`config.mk`:
```
export PLATFORM = ihp-sg13g2
export DESIGN_NAME = uart_tx
export DESIGN_NICKNAME = d
export VERILOG_FILES = /design/src/rtl/uart_tx.sv
export SDC_FILE = /design/constraint.sdc
export NUM_CORES = 1
export LEC_CHECK = 0
export BUFFER_PORTS_ARGS = -buffer_cell sg13g2_buf_4
export CORE_AREA = 25 25 88 91
export CTS_BUF_LIST = sg13g2_buf_2
export CTS_CLUSTER_DIAMETER = 40
export DETAILED_ROUTE_END_ITERATION = 10
export DIE_AREA = 0 0 113 116
export PLACE_DENSITY = 0.65
export SLEW_MARGIN = 20
export SYNTH_ARGS = -nofsm -noshare
export SYNTH_HDL_FRONTEND = slang
export SYNTH_SLANG_ARGS = --single-unit
```
`constraint.sdc`:
```
create_clock -name clk -period 1.8 [get_ports clk]
set_clock_uncertainty 0.15 [all_clocks]
set_input_delay 0.18 -clock clk [delete_from_list [all_inputs] [get_ports clk]]
set_output_delay 0.18 -clock clk [all_outputs]
set_load 0.01 [all_outputs]
```
`src/rtl/uart_tx.sv`:
```
// UART transmit serializer: accepts a word over valid/ready and shifts out
// start, LSB-first data, optional parity and 1..2 stop bits on rising edges of the baud tick.
module uart_tx #(
    parameter int DATA_BITS = 8,
    parameter int PARITY    = 0,
    parameter int STOP_BITS = 1
) (
    input  logic                 clk,
    input  logic                 reset,
    input  logic                 tick,
    input  logic [DATA_BITS-1:0] tx_data,
    input  logic                 tx_valid,
    output logic                 tx_ready,
    output logic                 tx,
    output logic                 busy,
    output logic                 frame_done
);

    // state  | meaning
    // IDLE   | line high, waiting for a word
    // ALIGN  | word latched, waiting for the next bit boundary
    // START  | driving the start bit
    // DATA   | driving data bits, LSB first
    // PARITY | driving the parity bit
    // STOP   | driving stop bits
    typedef enum logic [2:0] {
        S_IDLE,
        S_ALIGN,
        S_START,
        S_DATA,
        S_PARITY,
        S_STOP
    } state_t;

    localparam logic [2:0] LAST_BIT  = 3'(DATA_BITS - 1);
    localparam logic       STOP_LAST = 1'(STOP_BITS - 1);

    state_t                 state;
    state_t                 state_next;
    logic                   tick_q;
    logic                   bit_edge;
    logic                   accept;
    logic [DATA_BITS-1:0]   shift;
    logic                   parity_bit;
    logic [2:0]             bit_cnt;
    logic                   stop_cnt;

    assign bit_edge = tick & ~tick_q;
    assign accept   = tx_valid & tx_ready;

    always_ff @(posedge clk) begin
        if (reset) begin
            state <= S_IDLE;
        end else begin
            state <= state_next;
        end
    end

    always_comb begin
        state_next = state;
        case (state)
            S_IDLE: begin
                if (accept) state_next = S_ALIGN;
            end
            S_ALIGN: begin
                if (bit_edge) state_next = S_START;
            end
            S_START: begin
                if (bit_edge) state_next = S_DATA;
            end
            S_DATA: begin
                if (bit_edge && bit_cnt == LAST_BIT)
                    state_next = (PARITY != 0) ? S_PARITY : S_STOP;
            end
            S_PARITY: begin
                if (bit_edge) state_next = S_STOP;
            end
            S_STOP: begin
                if (bit_edge && stop_cnt == 1'b0) state_next = S_IDLE;
            end
            default: state_next = S_IDLE;
        endcase
    end

    always_comb begin
        tx_ready = (state == S_IDLE);
        busy     = (state != S_IDLE);
    end

    // tick_q resets high so a tick already high at reset release is not an edge
    always_ff @(posedge clk) begin
        if (reset) begin
            tick_q     <= 1'b1;
            tx         <= 1'b1;
            shift      <= '0;
            parity_bit <= 1'b0;
            bit_cnt    <= '0;
            stop_cnt   <= 1'b0;
            frame_done <= 1'b0;
        end else begin
            tick_q     <= tick;
            frame_done <= 1'b0;
            if (accept) begin
                shift      <= tx_data;
                parity_bit <= (PARITY == 2) ? ~^tx_data : ^tx_data;
            end
            if (bit_edge) begin
                case (state)
                    S_ALIGN: tx <= 1'b0;
                    S_START: begin
                        tx      <= shift[0];
                        bit_cnt <= '0;
                    end
                    S_DATA: begin
                        if (bit_cnt != LAST_BIT) begin
                            shift   <= shift >> 1;
                            tx      <= shift[1];
                            bit_cnt <= bit_cnt + 3'd1;
                        end else if (PARITY != 0) begin
                            tx <= parity_bit;
                        end else begin
                            tx       <= 1'b1;
                            stop_cnt <= STOP_LAST;
                        end
                    end
                    S_PARITY: begin
                        tx       <= 1'b1;
                        stop_cnt <= STOP_LAST;
                    end
                    S_STOP: begin
                        if (stop_cnt == 1'b0) frame_done <= 1'b1;
                        else                  stop_cnt   <= stop_cnt - 1'b1;
                    end
                    default: ;
                endcase
            end
        end
    end

endmodule

```
After elaboration in Yosys (flattened, before gate mapping)
Cells that the tools add are included.
{ "classes": {"addsub": 2, "eq_ne": 15, "n_mux": 19, "n_bitwise": 6, "reduce_logical": 12} }
{ "op_table": {"columns": ["operator", "n"], "rows": [
  ["$mux W8", 4],
  ["$mux W3", 7],
  ["$pmux W3 S6", 1],
  ["$ne A2 B2 Y1 const B", 7],
  ["$eq A3 B3 Y1 const B", 3],
  ["$eq A3 B2 Y1 const B", 2],
  ["$pmux W3 S2", 1],
  ["$reduce_and A3 Y1", 2],
  ["$reduce_and A6 Y1", 1],
  ["$reduce_bool A3 Y1", 2],
  ["$mux W1", 4],
  ["$not A1 Y1", 4],
  ["$pmux W1 S4", 1],
  ["$reduce_bool A4 Y1", 1],
  ["$add A3 B1 Y3 const B", 1],
  ["$eq A3 B1 Y1 const B", 1],
  ["$logic_not A3 Y1", 1],
  ["$ne A3 B3 Y1 const B", 1],
  ["$pmux W1 S3", 1],
  ["$reduce_or A3 Y1", 1],
  ["$and A1 B1 Y1", 2],
  ["$logic_and A1 B1 Y1", 2],
  ["$ne A2 B1 Y1 const B", 1],
  ["$reduce_and A2 Y1", 1],
  ["2 further kinds", 2]
]} }
{ "word_totals": {"regBits": 18, "input_bits": 12, "out_inout_bits": 4, "word_cells": 61} }

Depth between registers and ports, before layout
Gate-level depths: netlist of run 1.
{ "logic_depth": {"ltp_word": 6, "depth_mapped": 7, "ltp_nobuf": 5} }

Least setup slack after synthesis of run 1
No wires, ideal clock.
{ "synth_timing": {"kind": "reg-to-reg", "from": "reg state[2]", "to": "reg shift[7]", "setup_time_ps": 119, "arrival_ps": 874, "t_required_ps": 1531, "path_slack_ps": 657, "path_stages_with_launch": 7, "path_buffers": 1, "period_less_slack_ps": 1143, "path_cell_list": "dfrbpq_1 > buf_8 > or3_2 > inv_4 > nand2_2 > mux2_1 > and3_1"} }
{ "synth_between": {"elab_chain_cells": 6, "word_cells_on_any_way": 7, "classes_between": "1 x eq/ne; 4 x mux; 1 x bitwise; 1 x reduce/logical"} }
{ "synth_rtl": {"columns": ["item", "line_no", "text"], "rows": [
  ["start, declared", "38", "state_t state;"],
  ["start signal, assigned", "55", "state <= state_next;"],
  ["$logic_not A3 Y1 *", "86", "tx_ready = (state == S_IDLE);"],
  ["named net tx_ready", "13", "output logic tx_ready,"],
  ["$and A1 B1 Y1 *", "49", "assign accept = tx_valid & tx_ready;"],
  ["$mux W8 *", "103", "if (accept) begin"],
  ["$mux W8", "115", "if (bit_cnt != LAST_BIT) begin"],
  ["$mux W8", "108", "case (state)"],
  ["$mux W8 *", "107", "if (bit_edge) begin"],
  ["end signal, assigned", "104", "shift <= tx_data;"],
  ["end signal, assigned", "116", "shift <= shift >> 1;"],
  ["end, declared", "43", "logic [DATA_BITS-1:0] shift;"]
]} }
Mark *: on every way through the listed nets, which the timed path passes. The rest lies on a longest branch.
A chain may end at the register's enable or synchronous reset.

Final worst setup path of run 1
{ "layout_timing": {"from": "in tick", "to": "reg shift[6]"} }
{ "layout_between": {"elab_chain_cells": 2} }
{ "layout_rtl": {"columns": ["item", "line_no", "text"], "rows": [
  ["start, declared", "10", "input logic tick,"],
  ["$and A1 B1 Y1", "48", "assign bit_edge = tick & ~tick_q;"],
  ["$mux W8", "107", null]
]} }
No other way between the ends.

==> impl_metrics.env, run 1 <==
export IMPL_status="completed"
export IMPL_p_int_uw=628
export IMPL_portBuffers=15
export IMPL_p_total_uw=766
export IMPL_max_freq_ghz=0.632
export IMPL_yosysTopAreaCell="dfrbpq_1"
export IMPL_cts_htree_levels=2
export IMPL_drtIter0Drc=77
export IMPL_p_per_area_nw_per_um2=368
export IMPL_antenna_found_initial=0
export IMPL_synth_ff_type="dfrbpq_1"
export IMPL_drt_pass1_iterations=4
export IMPL_ios=16
export IMPL_worstSkewPairLatency_ns=0.20
export IMPL_setup_ws_ns=0.219
export IMPL_ys_types=29
export IMPL_cts_buffers=5
export IMPL_switching_share=0.179
export IMPL_place_congestion=0.477
export IMPL_critPathLaunchType="primary input"
export IMPL_placedInstanceArea_um2=2000
export IMPL_die_area_um2=13100
export IMPL_netlist_area_um2=1700
export IMPL_clkPwrFrac=0.197
export IMPL_worstPathRequired_ns=1.73
export IMPL_path_clk_slew_ns=0.05
export IMPL_tap_cells=0
export IMPL_clockRootBuffer="buf_2"
export IMPL_area_growth_pct=22.2
export IMPL_hold_path_class="in2reg"
export IMPL_rsz0062_at_grt="no"
export IMPL_drc=0
export IMPL_antenna_cells=0
export IMPL_maxCapViolations=0
export IMPL_worst_pin_slew_ns=0.365
export IMPL_grt_pass1_wl_um=4450
export IMPL_yosysSeqAreaShare=0.489
export IMPL_combPwrFrac=0.105
export IMPL_cp_arrival_ns=1.51
export IMPL_initial_utilization=0.424
export IMPL_cts_resized=0
export IMPL_fin_crit_sh=0.879
export IMPL_post_cts_setup_buffers=0
export IMPL_fin_setup_tns_ns=0
export IMPL_hold_ws_ns=0.0559
export IMPL_dieWidth_um=113
export IMPL_yosysWarningCount=1
export IMPL_tritoncts="built"
export IMPL_leakage_uw=0.129
export IMPL_synth_cells=101
export IMPL_hpwl_um=2200
export IMPL_ctsHoldBuffers=0
export IMPL_wl_per_cell_um=19.9
export IMPL_ys_seq_elements=17
export IMPL_cp_max_fo=8
export IMPL_setup_viol=0
export IMPL_clockBufferDepth=2
export IMPL_final_cell_area_um2=2080
export IMPL_yosys_top_cells_count="o21ai_1 (20), dfrbpq_1 (17), a21oi_1 (11)"
export IMPL_avgViaCountPerCell=5.35
export IMPL_grt_use_total=0.0321
export IMPL_pwr_share_seq=0.698
export IMPL_core_um2=4010
export IMPL_period_needed_ns=1.58
export IMPL_cts_sinks=17
export IMPL_final_hold_violation_count=0
export IMPL_yosysTopAreaCellShare=0.489
export IMPL_num_rows=17
export IMPL_dp_slack_ns=0.329
export IMPL_slew_viol_final=0
export IMPL_nNetsFinal=155
export IMPL_endpoint_kind="flip-flop"
export IMPL_synth_area_leaders="dfrbpq_1 (49%), o21ai_1 (11%), a21oi_1 (5.9%)"
export IMPL_path_class="in2reg"
export IMPL_grt_max_degree=9
export IMPL_p_sw_uw=137
export IMPL_ant_nets=0
export IMPL_yosysMostFrequentCell="o21ai_1"
export IMPL_routed_wirelength_um=2860
export IMPL_gr_total_overflow=0
export IMPL_fp_dieH_um=116
export IMPL_layout_drive_gt1_share=0.174
export IMPL_ir_drop_mv=2.15
export IMPL_relSlewSlack=0.855
export IMPL_postSynthAreaPerCell_um2=16.9
export IMPL_drv_fanout=0
export IMPL_grt_pass1_vias=752
export IMPL_num_vias=771
cells by family (layout without fill, tap and decap cells):
logic type,Yosys count,count (layout),share of synthesized area
flops,17,17,0.489
buf+inv,9,36,0.0714
other cells,1,17,0.00426
mux,2,2,0.0213
compound gates,41,41,0.239
simple gates,31,31,0.175
layer usage:
layer	routed length (um)	vias to the layer above	part of all wire	GRT usage
Metal5	0	-	0	0
Metal4	45	0	0.016	0
Metal3	1250	12	0.44	0.0515
Metal2	1560	320	0.55	0.0795
Metal1	-	439	-	-
flip-flops by register name, summed over array words and instances (netlist names):
signal      count
frame_done      1
state           3
bit_cnt         3
shift           8
tick_q          1
tx              1
cell type report:
class                           instances  area (um^2)
Fill cell                             240         1930
Sequential cell                        17          833
Multi-Input combinational cell         74          740
Timing Repair Buffer                   25          299
Tie cell                               17          123
Clock buffer                            5         45.4
Inverter                                3         21.8
Clock inverter                          3         16.3
worst max-delay path: stages:
cell and delay [ns]:
dlygate4sd3_1 0.35, buf_4 0.09, nor2b_2 0.17, nand4_1 0.36
buf_1 0.20, o21ai_1 0.11, a21oi_1 0.05
cells in the final DEF (no fill, tap or decap), drive strengths merged, types with 2 or more instances in the layout:
| cell | instances |
|---|---|
| a21o | 7 |
| dfrbpq | 17 |
| o21ai | 20 |
| a22oi | 2 |
| nand2 | 4 |
| nand3 | 3 |
| nor2b | 3 |
| or2 | 2 |
| nand3b | 2 |
| mux2 | 2 |
| nor3 | 3 |
| tiehi | 17 |
| inv | 6 |
| buf | 29 |
| nor2 | 5 |
| and2 | 3 |
| nand2b | 2 |
| a21oi | 11 |
power by group through the flow:
stage | registers, uW | clock network, uW | logic (uW)
floorplan | 539 | 0 | 51.7
global placement | 543 | 0 | 78.2
detailed placement | 543 | 0 | 78.0
CTS | 534 | 157 | 78.5
global route | 534 | 177 | 88.5
finish | 534 | 151 | 80.2
stage by stage:
step,util,std cells
finish,0.519,144
global route,0.519,144
CTS,0.514,143
detailed placement,0.499,135
global placement,0.499,135
floorplan,-,117
path summary, 6_finish.rpt:
kind | from | end | slack (ns) | cells past startpoint
worst max register to register | state[1]$_SDFFE_PP0P_ | shift[6]$_SDFF_PP0_ | 0.29 | 5
worst max-delay path | tick | shift[6]$_SDFF_PP0_ | 0.22 | 7
worst min register to register | bit_cnt[2]$_SDFFE_PP0P_ | bit_cnt[2]$_SDFFE_PP0P_ | 0.15 | 2
worst min-delay path | reset | bit_cnt[2]$_SDFFE_PP0P_ | 0.06 | 4
No activity file was read; power rests on OpenSTA's default activity.
==> run 2, diff against run 1 <==
--- a/config.mk
+++ b/config.mk
@@ -6,11 +6,11 @@
 export NUM_CORES = 1
 export LEC_CHECK = 0
 export BUFFER_PORTS_ARGS = -buffer_cell sg13g2_buf_4
-export CORE_AREA = 25 25 88 91
+export CORE_AREA = 18 18 81 84
 export CTS_BUF_LIST = sg13g2_buf_2
 export CTS_CLUSTER_DIAMETER = 40
 export DETAILED_ROUTE_END_ITERATION = 10
-export DIE_AREA = 0 0 113 116
+export DIE_AREA = 0 0 99 102
 export PLACE_DENSITY = 0.65
 export SLEW_MARGIN = 20
 export SYNTH_ARGS = -nofsm -noshare
==> run 2 against run 1 <==
Net effect: register-to-register slack improved by 0.04 ns; first-iteration DRC count decreased by 42%; global-route usage increased by 0.98 points; largest power group unchanged.
==> impl_metrics.env, run 2 (synthesis gave the netlist of run 1 again) <==
export IMPL_path_clk_slew_ns=0.05
export IMPL_leakage_uw=0.130
export IMPL_cts_buffers=5
export IMPL_hold_ws_ns=0.0657
export IMPL_hold_path_class="in2reg"
export IMPL_slowest_delay_ns=0.35
export IMPL_cp_arrival_ns=1.48
export IMPL_p_total_uw=759
export IMPL_p_per_area_nw_per_um2=365
export IMPL_grt_use_total=0.0419
export IMPL_mostFrequentLayoutCell="o21ai_1"
export IMPL_r2r_end="shift[5]$_SDFF_PP0_"
export IMPL_rsz0062_at_grt="no"
export IMPL_fin_crit_sh=0.874
export IMPL_drv_fanout=0
export IMPL_ios=16
export IMPL_r2r_start="state[1]$_SDFFE_PP0P_"
export IMPL_largest_registers="shift: 8 flops, bit_cnt: 3 flops, state: 3 flops"
export IMPL_place_congestion=0.473
export IMPL_grt_pass1_vias=796
export IMPL_layout_common_cells="o21ai_1 (20), dfrbpq_1 (17), tiehi (17)"
export IMPL_layout_drive_gt1_share=0.174
export IMPL_relSlewSlack=0.871
export IMPL_die_area_um2=10100
export IMPL_critPathLaunchType="primary input"
export IMPL_clockRootBuffer="buf_2"
export IMPL_crit_slowest_cell="dlygate4sd3_1"
export IMPL_area_growth_pct=22.2
export IMPL_cp_cell_sequence="dlygate4sd3_1, buf_4, nor2b_2, nand4_1, buf_1, o21ai_1, a21oi_1"
export IMPL_hp_start="reset"
export IMPL_hpwl_um=2130
export IMPL_setup_viol=0
export IMPL_nFillCells=239
export IMPL_cts_htree_levels=2
export IMPL_core_um2=4010
export IMPL_placedInstanceArea_um2=2000
export IMPL_antenna_cells=0
export IMPL_portBuffers=15
export IMPL_whs_path_depth=4
export IMPL_drc=0
export IMPL_num_vias=779
export IMPL_final_cell_area_um2=2080
export IMPL_r2r_slack_ns=0.33
export IMPL_clockBufferDepth=2
export IMPL_routed_wirelength_um=2780
export IMPL_fin_setup_tns_ns=0
export IMPL_avgViaCountPerCell=5.41
export IMPL_tritoncts="built"
export IMPL_num_rows=17
export IMPL_cts_sinks=17
export IMPL_cp_max_fo=7
export IMPL_worstPathRequired_ns=1.71
export IMPL_wl_per_cell_um=19.3
export IMPL_gr_total_overflow=0
export IMPL_top_register="shift"
export IMPL_status="completed"
export IMPL_initial_utilization=0.424
export IMPL_ir_drop_mv=2.85
export IMPL_worstSkewPairLatency_ns=0.18
export IMPL_period_needed_ns=1.57
export IMPL_slew_viol_final=0
export IMPL_holdPathEnd="bit_cnt[2]$_SDFFE_PP0P_"
export IMPL_final_hold_violation_count=0
export IMPL_grt_pass1_wl_um=4490
export IMPL_largest_register_ffs=8
export IMPL_worst_pin_slew_ns=0.324
export IMPL_max_freq_ghz=0.635
export IMPL_fp_dieH_um=102
export IMPL_ant_nets=0
export IMPL_maxCapViolations=0
export IMPL_grt_max_degree=9
export IMPL_cts_resized=0
export IMPL_tap_cells=0
export IMPL_path_class="in2reg"
export IMPL_drtIter0Drc=45
export IMPL_reg2regPathDepth=5
export IMPL_antenna_found_initial=0
export IMPL_post_cts_setup_buffers=0
export IMPL_final_core_util=0.519
export IMPL_drt_pass1_iterations=4
export IMPL_ctsHoldBuffers=0
export IMPL_nNetsFinal=155
export IMPL_dieWidth_um=99
export IMPL_endpoint_kind="flip-flop"
## run 2: cell counts in the layout (fill, tap and decap cells not counted)
No cell type changed its count.
## run 2: routing by layer
metal   up-vias  track usage  routed length, um
Metal5        -            0                  0
Metal3       10       0.0665               1210
Metal2      331        0.105               1520
Metal4        0            0                 51
Metal1      438            -                  -
## run 2: layout make-up
cell class              count  area (um^2)  share of cell area
clock buffers               5         45.4              0.0218
clock inverters             3         16.3             0.00785
inverters                   3         21.8              0.0105
multi-input cells          74          740               0.356
flip-flops and latches     17          833               0.401
tie cells                  17          123              0.0593
repair buffers             25          299               0.144
## run 2: worst max path at each step
stage,from,to,slack (ns),cells past startpoint
after floorplan,state[2]$_SDFFE_PP0P_,shift[7]$_SDFF_PP0_,0.66,6
after global placement,state[1]$_SDFFE_PP0P_,shift[5]$_SDFF_PP0_,0.42,5
after detailed placement,state[1]$_SDFFE_PP0P_,shift[5]$_SDFF_PP0_,0.37,5
after CTS,state[1]$_SDFFE_PP0P_,shift[5]$_SDFF_PP0_,0.33,5
after global routing,tick,shift[6]$_SDFF_PP0_,0.14,7
final,tick,shift[5]$_SDFF_PP0_,0.23,7
## run 2: through the flow
stage	std cells	worst slack, ns
3_5_place_dp	135	0.371
3_3_place_gp	135	0.424
2_1_floorplan	117	0.657
5_1_grt	144	0.136
6_report	144	0.226
4_1_cts	143	0.335
## run 2: power breakdown
part	internal (uW)	switching (uW)	total, uW
Combinational	42.1	38.0	80.1
Clock	60.1	84.2	144
Sequential	526	8.57	535
## run 2: worst max-delay path, delay by kind of cell
kind                   cells  cell delay [ns]
buffers and inverters      3             0.64
and+or+nand+nor            2             0.50
AOI/OAI and AO/OA          2             0.16
==> run 3, diff against run 2 <==
==> constraint.sdc (replaced) <==
create_clock -name clk -period 1.55 [get_ports clk]
set_clock_uncertainty 0.15 [all_clocks]
set_input_delay 0.155 -clock clk [delete_from_list [all_inputs] [get_ports clk]]
set_output_delay 0.155 -clock clk [all_outputs]
set_load 0.01 [all_outputs]
==> run 3 against run 2 <==
Net effect: global-route usage is 0.063 points higher; power rose by 17%; clock power grew 19%; count of clock-buffer cells in the layout stayed put; highest routed layer unchanged; sequential share of layout area is the same; sequential cell count stayed put; final area is the same; critical path type unchanged; non-clock buffer count stayed put; final cell count unchanged; largest power group unchanged; via count grew 1.9%; register-to-register slack worse by 0.19 ns; die area is the same.
==> impl_metrics.env, run 3 (synthesis gave the netlist of run 1 again) <==
export IMPL_slowest_delay_ns=0.35
export IMPL_crit_slowest_cell="dlygate4sd3_1"
export IMPL_cp_arrival_ns=1.40
export IMPL_layout_common_cells="o21ai_1 (20), dfrbpq_1 (17), tiehi (17)"
export IMPL_ios=16
export IMPL_leakage_uw=0.127
export IMPL_antenna_found_initial=0
export IMPL_wl_per_cell_um=19.7
export IMPL_die_area_um2=10100
export IMPL_core_um2=4010
export IMPL_status="completed"
export IMPL_worstPathRequired_ns=1.46
export IMPL_p_per_area_nw_per_um2=427
export IMPL_relSlewSlack=0.927
export IMPL_top_register="shift"
export IMPL_hold_path_class="in2reg"
export IMPL_dieWidth_um=99
export IMPL_grt_use_total=0.0426
export IMPL_largest_registers="shift: 8 flops, bit_cnt: 3 flops, state: 3 flops"
export IMPL_cts_resized=0
export IMPL_tritoncts="built"
export IMPL_area_growth_pct=22.2
export IMPL_initial_utilization=0.424
export IMPL_path_clk_slew_ns=0.06
export IMPL_critPathMostFrequentCell="buf_1"
export IMPL_hpwl_um=2220
export IMPL_dp_slack_ns=0.182
export IMPL_max_freq_ghz=0.671
export IMPL_gr_total_overflow=0
export IMPL_mostFrequentLayoutCell="o21ai_1"
export IMPL_fin_setup_tns_ns=0
export IMPL_slew_viol_final=0
export IMPL_cts_htree_levels=2
export IMPL_layout_drive_gt1_share=0.174
export IMPL_cts_buffers=5
export IMPL_clockRootBuffer="buf_2"
export IMPL_clockBufferDepth=2
export IMPL_maxCapViolations=0
export IMPL_endpoint_kind="flip-flop"
export IMPL_cp_cell_sequence="dlygate4sd3_1, buf_4, nor2b_2, nand4_1, buf_1, buf_1, o21ai_1, a21oi_1"
export IMPL_setup_viol=0
export IMPL_critPathLaunchType="primary input"
export IMPL_drt_pass1_iterations=4
export IMPL_portBuffers=15
export IMPL_avgViaCountPerCell=5.51
export IMPL_grt_pass1_wl_um=4550
export IMPL_period_needed_ns=1.49
export IMPL_rsz0062_at_grt="no"
export IMPL_cts_sinks=17
export IMPL_final_cells=144
export IMPL_final_cell_area_um2=2080
export IMPL_final_hold_violation_count=0
export IMPL_path_class="in2reg"
export IMPL_fin_crit_sh=0.961
export IMPL_num_vias=794
export IMPL_drv_fanout=0
export IMPL_nNetsFinal=155
export IMPL_place_congestion=0.473
export IMPL_drtIter0Drc=74
export IMPL_drc=0
export IMPL_placedInstanceArea_um2=2000
export IMPL_dp_cells=135
export IMPL_grt_pass1_vias=771
export IMPL_grt_max_degree=9
export IMPL_setup_ws_ns=0.0601
export IMPL_cp_max_fo=8
export IMPL_antenna_cells=0
export IMPL_routed_wirelength_um=2840
export IMPL_ant_nets=0
export IMPL_tap_cells=0
export IMPL_num_rows=17
export IMPL_fp_dieH_um=102
export IMPL_worst_pin_slew_ns=0.182
export IMPL_largest_register_ffs=8
export IMPL_worstSkewPairLatency_ns=0.19
export IMPL_ir_drop_mv=3.50
[run 3: cell counts in the layout (fill, tap and decap cells not counted)]
No cell type changed its count.
[run 3: layout make-up]
cell class	instances	area, um^2
timing repair buffer	25	299
inverter	3	21.8
clock buffer	5	45.4
fill	248	1930
multi-input combinational	74	740
sequential	17	833
clock inverter	3	16.3
tie	17	123
[run 3: repair_timing]
| item | 4_1_cts | 5_1_grt |
|---|---|---|
| hold buffers | 0 | 1 |
| hold endpoints to repair | 0 | 1 |
| setup buffers | 0 | 0 |
[run 3: path summary, 6_finish.rpt]
| check | start | to | slack [ns] | cells past startpoint |
|---|---|---|---|---|
| worst max-delay path | tick | shift[4]$_SDFF_PP0_ | 0.06 | 8 |
| worst min-delay path | reset | bit_cnt[2]$_SDFFE_PP0P_ | 0.03 | 4 |
| worst max register to register | state[1]$_SDFFE_PP0P_ | shift[4]$_SDFF_PP0_ | 0.14 | 6 |
| worst min register to register | bit_cnt[2]$_SDFFE_PP0P_ | bit_cnt[2]$_SDFFE_PP0P_ | 0.15 | 2 |
[run 3: metal layers]
| metal | GRT usage | wire (um) |
|---|---|---|
| Metal5 | 0 | 0 |
| Metal2 | 0.106 | 1550 |
| Metal3 | 0.0676 | 1200 |
| Metal4 | 0 | 82 |
[run 3: through the flow]
| step | power (uW) | utilization | hold slack, ns |
|---|---|---|---|
| 2_1_floorplan | 686 | - | 0.114 |
| 3_3_place_gp | 721 | 0.499 | 0.140 |
| 3_5_place_dp | 722 | 0.499 | 0.144 |
| 4_1_cts | 891 | 0.514 | 0.000280 |
| 5_1_grt | 926 | 0.519 | 0.0157 |
| 6_report | 887 | 0.519 | 0.0348 |
[run 3: worst max-delay path, delay by kind of cell]
family / cells / cell delay [ns]
AO/OA/AOI/OAI: 2 / 0.18
buffers and inverters: 4 / 0.76
AND/OR/NAND/NOR: 2 / 0.32
[run 3: power by group]
part / total [uW] / internal (uW) / switching [uW]
Clock: 172 / 69.9 / 102
Sequential: 621 / 611 / 10.2
Combinational: 94.6 / 48.9 / 45.7
